### config.mk
export PLATFORM = asap7
export DESIGN_NAME = uart_program_loader
export DESIGN_NICKNAME = d
export VERILOG_FILES = /design/src/rtl/loader_pkg.sv /design/src/rtl/byte_packer.sv /design/src/rtl/uart_program_loader.sv
export SDC_FILE = /design/constraint.sdc
export NUM_CORES = 1
export LEC_CHECK = 0
export BUFFER_PORTS_ARGS = -buffer_cell BUFx2_ASAP7_75t_R
export CAP_MARGIN = 20
export CORE_MARGIN = 1
export CORE_UTILIZATION = 55
export CORNER = BC
export DETAILED_ROUTE_END_ITERATION = 12
export PLACE_DENSITY = 0.85
export REMOVE_ABC_BUFFERS = 1
export SYNTH_ARGS = -nofsm -noshare
export SYNTH_HDL_FRONTEND = slang
export SYNTH_SLANG_ARGS = --single-unit
### constraint.sdc
# times in ps, capacitances in fF
create_clock -name clk_i -period 400 [get_ports clk_i]
set_input_delay 20 -clock clk_i [delete_from_list [all_inputs] [get_ports clk_i]]
set_output_delay 20 -clock clk_i [all_outputs]
set_load 2 [all_outputs]
### src/rtl/loader_pkg.sv
// Shared types and constants for the UART program loader.
// The header and data words both use the same 4-byte packing.
package loader_pkg;

  typedef enum logic [2:0] {
    StIdle,
    StHdr,
    StData,
    StWr,
    StFin,
    StErr
  } state_e;

  localparam int unsigned HDR_BYTES  = 4;
  localparam int unsigned WORD_BYTES = 4;
  localparam int unsigned BYTE_CNT_W = $clog2(HDR_BYTES);

endpackage

### src/rtl/byte_packer.sv
// Shift-in register assembling little-endian bytes into a 32-bit word.
// Shared between header and data collection.
module byte_packer
  import loader_pkg::*;
(
  input  logic        clk_i,
  input  logic        rst_ni,
  input  logic        clr_i,
  input  logic        load_i,
  input  logic [7:0]  byte_i,
  output logic [31:0] word_o,
  output logic        last_o
);

  localparam logic [BYTE_CNT_W-1:0] CntOne  = BYTE_CNT_W'(1);
  localparam logic [BYTE_CNT_W-1:0] CntLast = BYTE_CNT_W'(WORD_BYTES - 1);

  logic [31:0]           word_q, word_d;
  logic [BYTE_CNT_W-1:0] cnt_q, cnt_d;

  always_comb begin
    word_d = word_q;
    cnt_d  = cnt_q;
    if (clr_i) begin
      word_d = '0;
      cnt_d  = '0;
    end else if (load_i) begin
      word_d = {byte_i, word_q[31:8]};
      cnt_d  = cnt_q + CntOne;
    end
  end

  always_ff @(posedge clk_i or negedge rst_ni) begin
    if (!rst_ni) begin
      word_q <= '0;
      cnt_q  <= '0;
    end else begin
      word_q <= word_d;
      cnt_q  <= cnt_d;
    end
  end

  // Complete word including the byte being loaded; meaningful when load_i && last_o.
  assign word_o = {byte_i, word_q[31:8]};
  assign last_o = (cnt_q == CntLast);

endmodule

### src/rtl/uart_program_loader.sv
// Drains the UART RX FIFO and writes a length-prefixed little-endian
// program image into instruction memory.
module uart_program_loader
  import loader_pkg::*;
#(
  parameter int unsigned ADDR_WIDTH = 14
) (
  input  logic                  clk_i,
  input  logic                  rst_ni,
  input  logic                  start_i,
  input  logic                  rx_empty_i,
  output logic                  rx_rdreq_o,
  input  logic [7:0]            rx_data_i,
  output logic                  mem_we_o,
  output logic [ADDR_WIDTH-1:0] mem_addr_o,
  output logic [31:0]           mem_wdata_o,
  output logic                  busy_o,
  output logic                  done_o,
  output logic                  err_o
);

  localparam logic [32:0]           Capacity = 33'(1) << ADDR_WIDTH;
  localparam logic [ADDR_WIDTH-1:0] AddrOne  = ADDR_WIDTH'(1);
  localparam logic [ADDR_WIDTH:0]   WcntOne  = (ADDR_WIDTH + 1)'(1);

  state_e                state_q, state_d;
  logic                  pend_q, pend_d;
  logic [31:0]           n_q, n_d;
  logic [31:0]           wdata_q, wdata_d;
  logic [ADDR_WIDTH-1:0] addr_q, addr_d;
  logic [ADDR_WIDTH:0]   wcnt_q, wcnt_d;

  logic        pk_clr;
  logic        pk_last;
  logic [31:0] pk_word;

  byte_packer u_byte_packer (
    .clk_i  (clk_i),
    .rst_ni (rst_ni),
    .clr_i  (pk_clr),
    .load_i (pend_q),
    .byte_i (rx_data_i),
    .word_o (pk_word),
    .last_o (pk_last)
  );

  always_comb begin
    state_d    = state_q;
    n_d        = n_q;
    wdata_d    = wdata_q;
    addr_d     = addr_q;
    wcnt_d     = wcnt_q;
    pk_clr     = 1'b0;
    rx_rdreq_o = 1'b0;
    mem_we_o   = 1'b0;
    busy_o     = 1'b0;
    done_o     = 1'b0;
    err_o      = 1'b0;

    unique case (state_q)
      StIdle: begin
        if (start_i) begin
          state_d = StHdr;
          pk_clr  = 1'b1;
          addr_d  = '0;
          wcnt_d  = '0;
        end
      end
      StHdr: begin
        busy_o     = 1'b1;
        rx_rdreq_o = !rx_empty_i && !pend_q;
        if (pend_q && pk_last) begin
          n_d = pk_word;
          // Full 32-bit compare so huge counts cannot alias into range.
          if (pk_word == '0) begin
            state_d = StFin;
          end else if ({1'b0, pk_word} > Capacity) begin
            state_d = StErr;
          end else begin
            state_d = StData;
          end
        end
      end
      StData: begin
        busy_o     = 1'b1;
        rx_rdreq_o = !rx_empty_i && !pend_q;
        if (pend_q && pk_last) begin
          wdata_d = pk_word;
          state_d = StWr;
        end
      end
      StWr: begin
        busy_o   = 1'b1;
        mem_we_o = 1'b1;
        addr_d   = addr_q + AddrOne;
        wcnt_d   = wcnt_q + WcntOne;
        if (32'(wcnt_d) == n_q) begin
          state_d = StFin;
        end else begin
          state_d = StData;
        end
      end
      StFin: begin
        done_o  = 1'b1;
        state_d = StIdle;
      end
      StErr: begin
        err_o   = 1'b1;
        state_d = StIdle;
      end
      default: state_d = StIdle;
    endcase

    pend_d = rx_rdreq_o;
  end

  always_ff @(posedge clk_i or negedge rst_ni) begin
    if (!rst_ni) begin
      state_q <= StIdle;
      pend_q  <= 1'b0;
      n_q     <= '0;
      wdata_q <= '0;
      addr_q  <= '0;
      wcnt_q  <= '0;
    end else begin
      state_q <= state_d;
      pend_q  <= pend_d;
      n_q     <= n_d;
      wdata_q <= wdata_d;
      addr_q  <= addr_d;
      wcnt_q  <= wcnt_d;
    end
  end

  assign mem_addr_o  = addr_q;
  assign mem_wdata_o = wdata_q;

endmodule

### Word-level counts from Yosys, hierarchy flattened

Cells that the tools add are included.

* register bits: 131
* input bits: 12

* add/subtract/negate cells: 3
* magnitude comparators: 1
* eq/ne operators: 10
* muxes and demuxes: 22
* reduce and logical (&&, ||, !) cells: 14

Operators by type and width (number)
* 32-bit two-way mux: 2
* 15-bit by 32-bit == test with 1-bit output: 1
* 32-bit by 15-bit > comparator with 1-bit output (second input constant): 1
* 32-bit logical NOT: 1
* 15-bit case mux with 2 select lines: 1
* 14-bit case mux with 2 select lines: 1
* 3-bit two-way mux: 6
* 15-bit by 1-bit adder with 15-bit output (second input constant): 1
* 15-bit two-way mux: 1
* 14-bit by 1-bit adder with 14-bit output (second input constant): 1
* 14-bit two-way mux: 1
* 3-bit case mux with 4 select lines: 1
* 1-bit two-way mux: 7
* 3-bit by 2-bit == test with 1-bit output (second input constant): 2
* 3-bit == test (second input constant): 2
* 2-bit inequality test (second input constant): 3
* 2-bit AND reduction: 3
* 2-bit two-way mux: 2
* 2-bit nonzero test: 2
* 3-bit by 1-bit == test with 1-bit output (second input constant): 1
* 3-bit logical NOT: 1
* 3-bit AND reduction: 1
* 3-bit OR reduction: 1
* 2-bit by 1-bit adder with 2-bit output (second input constant): 1
* other kinds (4): 6

### Longest topological paths before layout

Gate-level depths: netlist (run 1).

* word-level depth: 5
* depth in mapped cells: 9
* mapped depth without buffers: 7

### Modules after synthesis

Synthesis (run 1) repeated with hierarchy kept, for this count alone.

* cells, all modules: 636
* area, all modules: 92.233 um^2

Modules (own cells, without submodules)
* uart_program_loader: instances 1, cells an instance 514, area an instance 73.833 um^2, seq. area each 36.771 um^2
* byte_packer: instances 1, cells an instance 122, area an instance 18.400 um^2, seq. area each 9.856 um^2

### Worst setup path after synthesis (run 1)

OpenSTA, ideal clock, no wires.

* kind: flip-flop to flip-flop
* start: register wcnt_q[2]
* end: register state_q[2]
* setup time: 14.7 ps
* arrival: 239.6 ps
* data required time: 385.3 ps
* setup slack: 145.7 ps
* stages on the path, launching flop included: 9
* path through: DFFASRHQNx1 OR4x1 BUFx3 OR5x1 XNOR2x2 XOR2x2 AND3x1 AND4x1 OA21x2

* longest elaborated chain between the ends: 4

Ends and longest elaborated chain
* from (decl): RTL line uart_program_loader.sv:31 `logic [ADDR_WIDTH:0] wcnt_q, wcnt_d;`
* from (signal assigned): RTL line uart_program_loader.sv:131 `wcnt_q <= wcnt_d;`
* 15-bit by 1-bit adder with 15-bit output: RTL line uart_program_loader.sv:96 `wcnt_d = wcnt_q + WcntOne;`
* 15-bit by 32-bit == test with 1-bit output: RTL line uart_program_loader.sv:97 `if (32'(wcnt_d) == n_q) begin`
* 3-bit two-way mux: RTL line uart_program_loader.sv:97
* 3-bit case mux with 4 select lines: RTL line uart_program_loader.sv:60 `unique case (state_q)`
* to (signal assigned): RTL line uart_program_loader.sv:119 `state_q <= StIdle;`
* to (signal assigned): RTL line uart_program_loader.sv:126 `state_q <= state_d;`
* to (decl): RTL line uart_program_loader.sv:26 `state_e state_q, state_d;`

No other way between the ends.
A chain may end at the register's enable or synchronous reset.

### Worst setup path after layout (run 1)

* start: register state_q[2]
* end: output port mem_we_o

* longest elaborated chain between the ends: 2

Ends and longest elaborated chain
* 3-bit by 2-bit == test with 1-bit output: RTL line uart_program_loader.sv:60
* 1-bit two-way mux: RTL line uart_program_loader.sv:60
* to (decl): RTL line uart_program_loader.sv:14 `output logic mem_we_o,`

No other way between the ends.

==> flow_metrics.env, run 1 <==
export IMPL_vias_per_cell=6.82
export IMPL_async_reset_ff_share_pct=100
export IMPL_ys_ff_latch=123
export IMPL_grt_pass1_vias=6032
export IMPL_die_w_um=14.9
export IMPL_drc=0
export IMPL_netlist_top_cells_area="DFFASRHQNx1 (51%), OA21x2 (6.7%), NAND2x1 (6.3%)"
export IMPL_crit_path_top_delay_cell="INVx1"
export IMPL_yosysWarnings=1
export IMPL_wl_m2_um=591
export IMPL_final_layout_size_suffix_gt1_share_pct=32.9
export IMPL_synth_top_area_share_pct=50.7
export IMPL_final_util_pct=67.2
export IMPL_ys_types=32
export IMPL_p_leak_uw=0.0570
export IMPL_tns_ps=0
export IMPL_vias=6401
export IMPL_maxCapViolCount=0
export IMPL_wl_per_cell_um=1.82
export IMPL_root_buffer="BUFx4"
export IMPL_drt_iter0_markers=155
export IMPL_fin_skew_ps=3.76
export IMPL_synth_comb_area_leader="compound AO/OA/AOI/OAI gates"
export IMPL_setup_viol_count_final=0
export IMPL_start_util_pct=56.2
export IMPL_ir_worst_vdd_uv=5040
export IMPL_first_pass_iters=4
export IMPL_path_clk_slew_ps=11
export IMPL_final_antenna_net_count=0
export IMPL_grt_pass1_wl_um=2800
export IMPL_worst_slew_pin_slew_ps=181
export IMPL_max_stage_delay_ps=87
export IMPL_rows=47
export IMPL_syn_inst=630
export IMPL_gp_congestion=0.553
export IMPL_clock_latency_ps=62
export IMPL_final_setup_worst_slack_ps=40.2
export IMPL_overflow=0
export IMPL_final_cell_mix="DFFASRHQNx1 (123), TIEHIx1 (123), BUFx2 (92), INVx1 (83), NAND2x1 (66)"
export IMPL_period_needed_ps=360
export IMPL_synth_simple_gate_area_share_pct=19.2
export IMPL_start_kind="register"
export IMPL_io_pins=63
export IMPL_hold_path_class="primary input to asynchronous set/reset pin"
export IMPL_fill_cells=778
export IMPL_yosys_area_top_type="DFFASRHQNx1"
export IMPL_syn_mean_instance_area_um2=0.146
export IMPL_crit_path_end_kind="primary output"
export IMPL_cp_max_fo=33
export IMPL_power_density_nw_per_um2=16600
export IMPL_die_area_um2=223
export IMPL_status="finished clean"
export IMPL_track_usage_pct=9.42
export IMPL_synth_xor_area_share_pct=3.49
export IMPL_wl_m4_um=143
export IMPL_relSlewSlack_pct=43.5
export IMPL_dr_wl_m3_um=940
export IMPL_cts_tree="done"
export IMPL_core_area_um2=164
export IMPL_dp_slack_ps=90.1
export IMPL_numClockSinks=123
export IMPL_place_area_um2=102
export IMPL_synth_compound_area_share_pct=19.6
export IMPL_hpwlAfterDp_um=1170
export IMPL_cpMostUsedCell="INVx1"
export IMPL_cp_num_buf_inv=4
export IMPL_seq_area_frac_synth_pct=50.7
export IMPL_required_ps=380
export IMPL_synthAdderAreaFrac_pct=0
export IMPL_cts_setup_buffers=0
export IMPL_portBuffers=62
export IMPL_grt_max_degree=68
export IMPL_ctsHtreeMaxLevel=4
export IMPL_worstSetupPathType="register to primary output"
export IMPL_fin_nets=844
export IMPL_cp_cell_sequence="INVx1 -> OR3x1 -> BUFx3 -> INVx1 -> BUFx2"
export IMPL_finalMaxSlewViolations=0
export IMPL_cp_top_family="buffers and inverters"
export IMPL_arrival_ps=340
export IMPL_drt_total_wl_um=1710
export IMPL_fin_crit_sh_pct=90.0
export IMPL_hold_violations=0
export IMPL_syn2layout_area_growth_pct=19.6
export IMPL_design_area_um2=110
export IMPL_diodes=0
export IMPL_cts_resized=0
export IMPL_die_h_um=14.9
export IMPL_cts_buffers=17
export IMPL_netlist_area_um2=92.0
export IMPL_synthFlopType="DFFASRHQNx1"
export IMPL_clockBufferDepth=2
export IMPL_rsz0062_at_grt="false"
export IMPL_fmax_mhz=2780
worst min-delay path, cell delays in order:
cell   delay [ps]
BUFx2          10
BUFx2          11
BUFx3          49
sequential cells by signal, indices dropped and copies added (netlist names):
register and count:
mem_wdata_o 32, u_byte_packer.cnt_q 2, u_byte_packer.word_q 24, state_q 3, mem_addr_o 14, wcnt_q 15
pend_q 1, n_q 32
metal layers:
| layer | up-vias | GRT usage (%) | part of all wire [%] |
|---|---|---|---|
| M4 | 51 | 2.79 | 8.4 |
| M7 | - | 0 | 0 |
| M5 | 2 | 2.15 | 2.0 |
| M6 | 0 | 0 | 0 |
| M3 | 374 | 20.8 | 55 |
| M1 | 2371 | - | - |
| M2 | 3603 | 20.0 | 35 |
Yosys cell counts (12+ instances only):
cell type	number
AND3x1	12
OAI21x1	22
AOI21x1	15
OR3x1	16
NAND2x1	66
OA21x2	60
AO21x1	53
INVx1	83
BUFx2	34
AND4x1	18
OA211x2	18
DFFASRHQNx1	123
NOR2x1	14
XNOR2x2	15
AND2x2	36
report_power, final:
part	internal, uW	total [uW]	switching, uW	leakage, uW
logic	331	600	269	0.0387
clock network	338	536	198	0.00493
registers	548	692	144	0.0134
total	1220	1830	612	0.0570
per-stage QoR:
step / hold WS [ps] / total power, uW / instances
6_report: 6.37 / 1830 / 939
5_1_grt: 6.67 / 1880 / 939
4_1_cts: 0.546 / 1830 / 938
3_5_place_dp: 39.3 / 1270 / 877
3_3_place_gp: 38.7 / 1260 / 877
2_1_floorplan: 3.10 / 1180 / 714
path summary, 6_finish.rpt:
path	from	end	slack [ps]	cells past startpoint
setup reg to reg	state_q[2]	mem_addr_o[1]	82	7
min in group clk_i	start_i	state_q[0]	10	4
hold / removal	rst_ni	mem_wdata_o[7]	6	3
hold reg to reg	n_q[23]	n_q[23]	41	1
max in group asynchronous	rst_ni	mem_wdata_o[26]	289	4
setup / recovery	state_q[2]	mem_we_o	40	5
layout make-up:
cell class | count | area [um2] | area share [%]
clock buffers | 24 | 4.72 | 4.29
clock inverters | 8 | 0.642 | 0.583
inverters | 83 | 3.63 | 3.30
multi-input cells | 385 | 38.9 | 35.3
flip-flops and latches | 123 | 46.6 | 42.4
well taps | 94 | 2.74 | 2.49
tie cells | 123 | 5.38 | 4.89
repair buffers | 99 | 7.39 | 6.72
logic make-up after synthesis:
group,count (synthesis)
compound gates,174
simple gates,191
other cells,1
flops,123
buf+inv,121
xor+xnor,20
what timing repair did:
item / 4_1_cts / 5_1_grt
hold buffers: 29 / 1
endpoints found under the hold margin: 92 / 4
endpoints found under the setup margin: 0 / 0
(Power assumes the default switching activity.)
==> inputs of run 2 (changes only) <==
--- a/config.mk
+++ b/config.mk
@@ -8,10 +8,10 @@
 export BUFFER_PORTS_ARGS = -buffer_cell BUFx2_ASAP7_75t_R
 export CAP_MARGIN = 20
 export CORE_MARGIN = 1
-export CORE_UTILIZATION = 55
+export CORE_UTILIZATION = 50
 export CORNER = BC
 export DETAILED_ROUTE_END_ITERATION = 12
-export PLACE_DENSITY = 0.85
+export PLACE_DENSITY = 0.8
 export REMOVE_ABC_BUFFERS = 1
 export SYNTH_ARGS = -nofsm -noshare
 export SYNTH_HDL_FRONTEND = slang
==> run 2 against run 1 <==
  * Critical endpoint unchanged
  * Critical path type unchanged
  * Cell count up 0.85%
  * Sequential power about the same
  * Power fell by 1.2%
  * Non-clock buffer count rose by 4
  * Sequential cell count did not move
==> flow_metrics.env, run 2 (synthesis results as in run 1) <==
export IMPL_status="finished clean"
export IMPL_power_uw=1810
export IMPL_p_leak_uw=0.0573
export IMPL_fin_nets=848
export IMPL_tns_ps=0
export IMPL_path_clk_slew_ps=11
export IMPL_crit_path_end_kind="primary output"
export IMPL_worstSetupPathType="register to primary output"
export IMPL_hold_violations=0
export IMPL_ir_worst_vdd_uv=5260
export IMPL_grt_pass1_wl_um=2770
export IMPL_final_antenna_net_count=0
export IMPL_grt_pass1_vias=5814
export IMPL_finalMaxSlewViolations=0
export IMPL_cts_setup_buffers=0
export IMPL_fmax_mhz=3140
export IMPL_clock_latency_ps=62
export IMPL_track_usage_pct=8.71
export IMPL_grt_max_degree=50
export IMPL_die_h_um=15.6
export IMPL_overflow=0
export IMPL_wl_m4_um=133
export IMPL_power_density_nw_per_um2=16300
export IMPL_drt_total_wl_um=1670
export IMPL_design_area_um2=111
export IMPL_hpwlAfterDp_um=1180
export IMPL_drt_iter0_markers=157
export IMPL_worst_slew_pin_slew_ps=183
export IMPL_hold_path_class="primary input to asynchronous set/reset pin"
export IMPL_arrival_ps=299
export IMPL_cts_buffers=17
export IMPL_wl_m2_um=613
export IMPL_cts_resized=0
export IMPL_wl_per_cell_um=1.77
export IMPL_syn2layout_area_growth_pct=20.1
export IMPL_start_util_pct=51.5
export IMPL_period_needed_ps=319
export IMPL_final_cell_mix="DFFASRHQNx1 (123), TIEHIx1 (123), BUFx2 (97), INVx1 (83), NAND2x1 (66)"
export IMPL_vias=6293
export IMPL_cp_max_fo=33
export IMPL_core_area_um2=179
export IMPL_fin_crit_sh_pct=79.7
export IMPL_root_buffer="BUFx4"
export IMPL_io_pins=63
export IMPL_final_cells=947
export IMPL_maxCapViolCount=0
export IMPL_fin_skew_ps=4.09
export IMPL_first_pass_iters=4
export IMPL_start_kind="register"
export IMPL_place_area_um2=103
export IMPL_dpl_cell_count=883
export IMPL_required_ps=380
export IMPL_rsz0062_at_grt="false"
export IMPL_hold_slack_ps=8.51
export IMPL_vias_per_cell=6.65
export IMPL_numClockSinks=123
export IMPL_die_w_um=15.6
export IMPL_ctsHtreeMaxLevel=4
export IMPL_relSlewSlack_pct=42.8
export IMPL_drc=0
export IMPL_portBuffers=62
export IMPL_final_layout_size_suffix_gt1_share_pct=33.2
export IMPL_clockBufferDepth=2
export IMPL_cts_tree="done"
export IMPL_diodes=0
export IMPL_setup_viol_count_final=0
export IMPL_dr_wl_m3_um=878
export IMPL_rows=49
export IMPL_die_area_um2=242
export IMPL_gp_congestion=0.542
run 2: changes by cell type in the layout (fill, tap and decap cells not counted):
cell     previous run  this run
BUFx6f              1         2
INVx5               0         4
INVx4               4         2
BUFx12              4         2
BUFx2              92        97
BUFx16f             0         1
INVx3               4         1
run 2: power by group:
part           leakage [uW]  total, uW  internal [uW]  switching, uW
combinational        0.0393        597            331            266
sequential           0.0134        695            547            147
clock               0.00465        515            316            199
total                0.0573       1810           1190            612
run 2: per-layer routing:
metal	track usage, %	part of all wire, %
M5	2.54	2.9
M6	0	0
M3	18.0	52
M7	0	0
M2	19.4	37
M4	2.62	7.9
run 2: what timing repair did:
| action | CTS | global route |
|---|---|---|
| endpoints found under the setup margin | 0 | 0 |
| hold buffers | 31 | 1 |
| hold endpoints to repair | 62 | 1 |
run 2: worst paths after layout:
| kind | slack, ps | startpoint | endpoint | cells past startpoint |
|---|---|---|---|---|
| worst max-delay path | 81 | state_q[2] | mem_we_o | 4 |
| worst min-delay path | 9 | rst_ni | n_q[5] | 5 |
| worst max register to register | 113 | wcnt_q[0] | state_q[2] | 7 |
| worst min register to register | 40 | n_q[23] | n_q[23] | 1 |
| max in group asynchronous | 335 | rst_ni | mem_wdata_o[21] | 5 |
| min in group clk_i | 10 | rx_empty_i | pend_q | 6 |
run 2: area by class of cell:
type                    count  area [um2]
multi-input cells         385        38.9
clock buffers              25        4.48
inverters                  83        3.63
well taps                  98        2.86
clock inverters             7       0.656
flip-flops and latches    123        46.6
tie cells                 123        5.38
fillers                   900        68.1
repair buffers            103        8.00
run 2: per-stage QoR:
| step | setup WS [ps] | utilization, % |
|---|---|---|
| 6_report | 81.2 | 61.9 |
| 5_1_grt | 67.3 | 61.9 |
| 4_1_cts | 83.2 | 61.8 |
| 3_5_place_dp | 119 | 57.7 |
| 3_3_place_gp | 122 | 57.5 |
| 2_1_floorplan | 63.4 | - |
run 2: worst max-delay path: stages, from the launching register on:
cell	delay, ps
DFFASRHQNx1	66
INVx1	25
OR3x1	27
INVx1	72
BUFx2	34
==> inputs of run 3 (changes only) <==
--- a/config.mk
+++ b/config.mk
@@ -11,7 +11,7 @@
 export CORE_UTILIZATION = 50
 export CORNER = BC
 export DETAILED_ROUTE_END_ITERATION = 12
-export PLACE_DENSITY = 0.8
+export PLACE_DENSITY = 0.82
 export REMOVE_ABC_BUFFERS = 1
 export SYNTH_ARGS = -nofsm -noshare
 export SYNTH_HDL_FRONTEND = slang
==> constraint.sdc (replaced) <==
# times in ps, capacitances in fF
create_clock -name clk_i -period 290 [get_ports clk_i]
set_input_delay 14.5 -clock clk_i [delete_from_list [all_inputs] [get_ports clk_i]]
set_output_delay 14.5 -clock clk_i [all_outputs]
set_load 2 [all_outputs]
==> run 3 against run 2 <==
  * Largest power group unchanged
  * Count of clock-buffer cells in the layout decreased by 5
  * Critical path type unchanged
  * Clock skew increased by 2.5 ps
  * Power increased by 38%
  * First-iteration DRC count is 35% higher
  * Largest cell class unchanged
  * Sequential cell count did not move
==> flow_metrics.env, run 3 (synthesis results as in run 1) <==
export IMPL_maxCapViolCount=0
export IMPL_crit_path_end_kind="primary output"
export IMPL_final_cells=961
export IMPL_rsz0062_at_grt="false"
export IMPL_portBuffers=62
export IMPL_fin_skew_ps=6.64
export IMPL_final_setup_worst_slack_ps=29.1
export IMPL_clockBufferDepth=2
export IMPL_dpl_cell_count=897
export IMPL_crit_path_top_delay_cell="DFFASRHQNx1"
export IMPL_relSlewSlack_pct=49.5
export IMPL_drt_total_wl_um=1700
export IMPL_die_area_um2=242
export IMPL_start_util_pct=51.5
export IMPL_cts_buffers=17
export IMPL_required_ps=276
export IMPL_design_area_um2=112
export IMPL_final_layout_size_suffix_gt1_share_pct=34.3
export IMPL_start_kind="register"
export IMPL_power_density_nw_per_um2=22300
export IMPL_io_pins=63
export IMPL_clock_latency_ps=64
export IMPL_r2r_cells=8
export IMPL_overflow=0
export IMPL_fmax_mhz=3830
export IMPL_drc=0
export IMPL_grt_pass1_vias=5817
export IMPL_final_antenna_net_count=0
export IMPL_hpwlAfterDp_um=1170
export IMPL_fin_nets=863
export IMPL_numClockSinks=123
export IMPL_vias_per_cell=6.64
export IMPL_track_usage_pct=8.77
export IMPL_drt_iter0_markers=212
export IMPL_cp_top_family="buffers and inverters"
export IMPL_setup_viol_count_final=0
export IMPL_fin_crit_sh_pct=90.0
export IMPL_rows=49
export IMPL_cp_num_buf_inv=3
export IMPL_wl_per_cell_um=1.77
export IMPL_cp_cell_sequence="OR3x1 -> INVx1 -> BUFx3 -> BUFx2"
export IMPL_arrival_ps=246
export IMPL_hold_path_class="primary input to asynchronous set/reset pin"
export IMPL_root_buffer="BUFx4"
export IMPL_core_area_um2=179
export IMPL_grt_pass1_wl_um=2790
export IMPL_vias=6382
export IMPL_grt_max_degree=47
export IMPL_p_leak_uw=0.0589
export IMPL_ctsHtreeMaxLevel=4
export IMPL_cp_max_fo=17
export IMPL_path_clk_slew_ps=11
export IMPL_cts_resized=0
export IMPL_worstSetupPathType="register to primary output"
export IMPL_cts_setup_buffers=0
export IMPL_worst_slew_pin_slew_ps=162
export IMPL_die_w_um=15.6
export IMPL_gp_congestion=0.536
export IMPL_first_pass_iters=3
export IMPL_diodes=0
export IMPL_place_area_um2=104
export IMPL_hold_slack_ps=4.40
export IMPL_finalMaxSlewViolations=0
export IMPL_final_cell_mix="DFFASRHQNx1 (123), TIEHIx1 (123), BUFx2 (94), INVx1 (83), NAND2x1 (66)"
export IMPL_die_h_um=15.6
export IMPL_hold_violations=0
export IMPL_status="finished clean"
export IMPL_cp_depth=4
export IMPL_period_needed_ps=261
export IMPL_syn2layout_area_growth_pct=21.4
export IMPL_ir_worst_vdd_uv=6850
export IMPL_dp_slack_ps=35.8
export IMPL_max_stage_delay_ps=61
export IMPL_cts_tree="done"
## run 3: what timing repair did
action                                  in CTS  in global routing
endpoints found under the hold margin       89                  0
endpoints found under the setup margin       0                  0
hold buffers                                33                  0
## run 3: layer usage
layer | share of wire (%) | track usage (%) | up-vias | wire, um
M4 | 9.2 | 2.83 | 42 | 157
M1 | - | - | 2408 | -
M7 | 0 | 0 | - | 0
M2 | 35 | 19.2 | 3571 | 598
M5 | 2.1 | 1.88 | 0 | 36
M3 | 53 | 18.8 | 361 | 910
M6 | 0 | 0 | 0 | 0
## run 3: cell type report
class | instances | area (um2)
fill | 882 | 66.9
sequential | 123 | 46.6
multi-input combinational | 385 | 38.9
timing repair buffer | 118 | 9.07
tie | 123 | 5.38
clock buffer | 20 | 4.01
inverter | 83 | 3.63
tap | 98 | 2.86
clock inverter | 11 | 1.24
## run 3: worst min-delay path, stage by stage
cell	delay [ps]
BUFx2	10
BUFx2	12
BUFx2	12
BUFx3	14
BUFx6f	21
## run 3: worst paths after layout
kind	startpoint	slack, ps	end
worst max-delay path	state_q[0]	29	mem_we_o
worst min-delay path	rst_ni	4	wcnt_q[8]
worst max register to register	wcnt_q[3]	33	state_q[2]
worst min register to register	n_q[23]	40	n_q[23]
max in group asynchronous	rst_ni	221	n_q[24]
min in group clk_i	rx_empty_i	5	pend_q
## run 3: report_power, final
group	switching [uW]	internal [uW]	total, uW	leakage (uW)
Sequential	200	755	955	0.0134
Clock	291	412	703	0.00461
Combinational	372	461	833	0.0409
Total	863	1630	2490	0.0589
## run 3: through the flow
| step | total power, uW | setup TNS, ps | utilization, % |
|---|---|---|---|
| floorplan | 1620 | -1946 | - |
| global placement | 1750 | 0 | 58.3 |
| detailed placement | 1760 | 0 | 58.3 |
| CTS | 2490 | 0 | 62.5 |
| global route | 2560 | 0 | 62.5 |
| finish | 2490 | 0 | 62.5 |
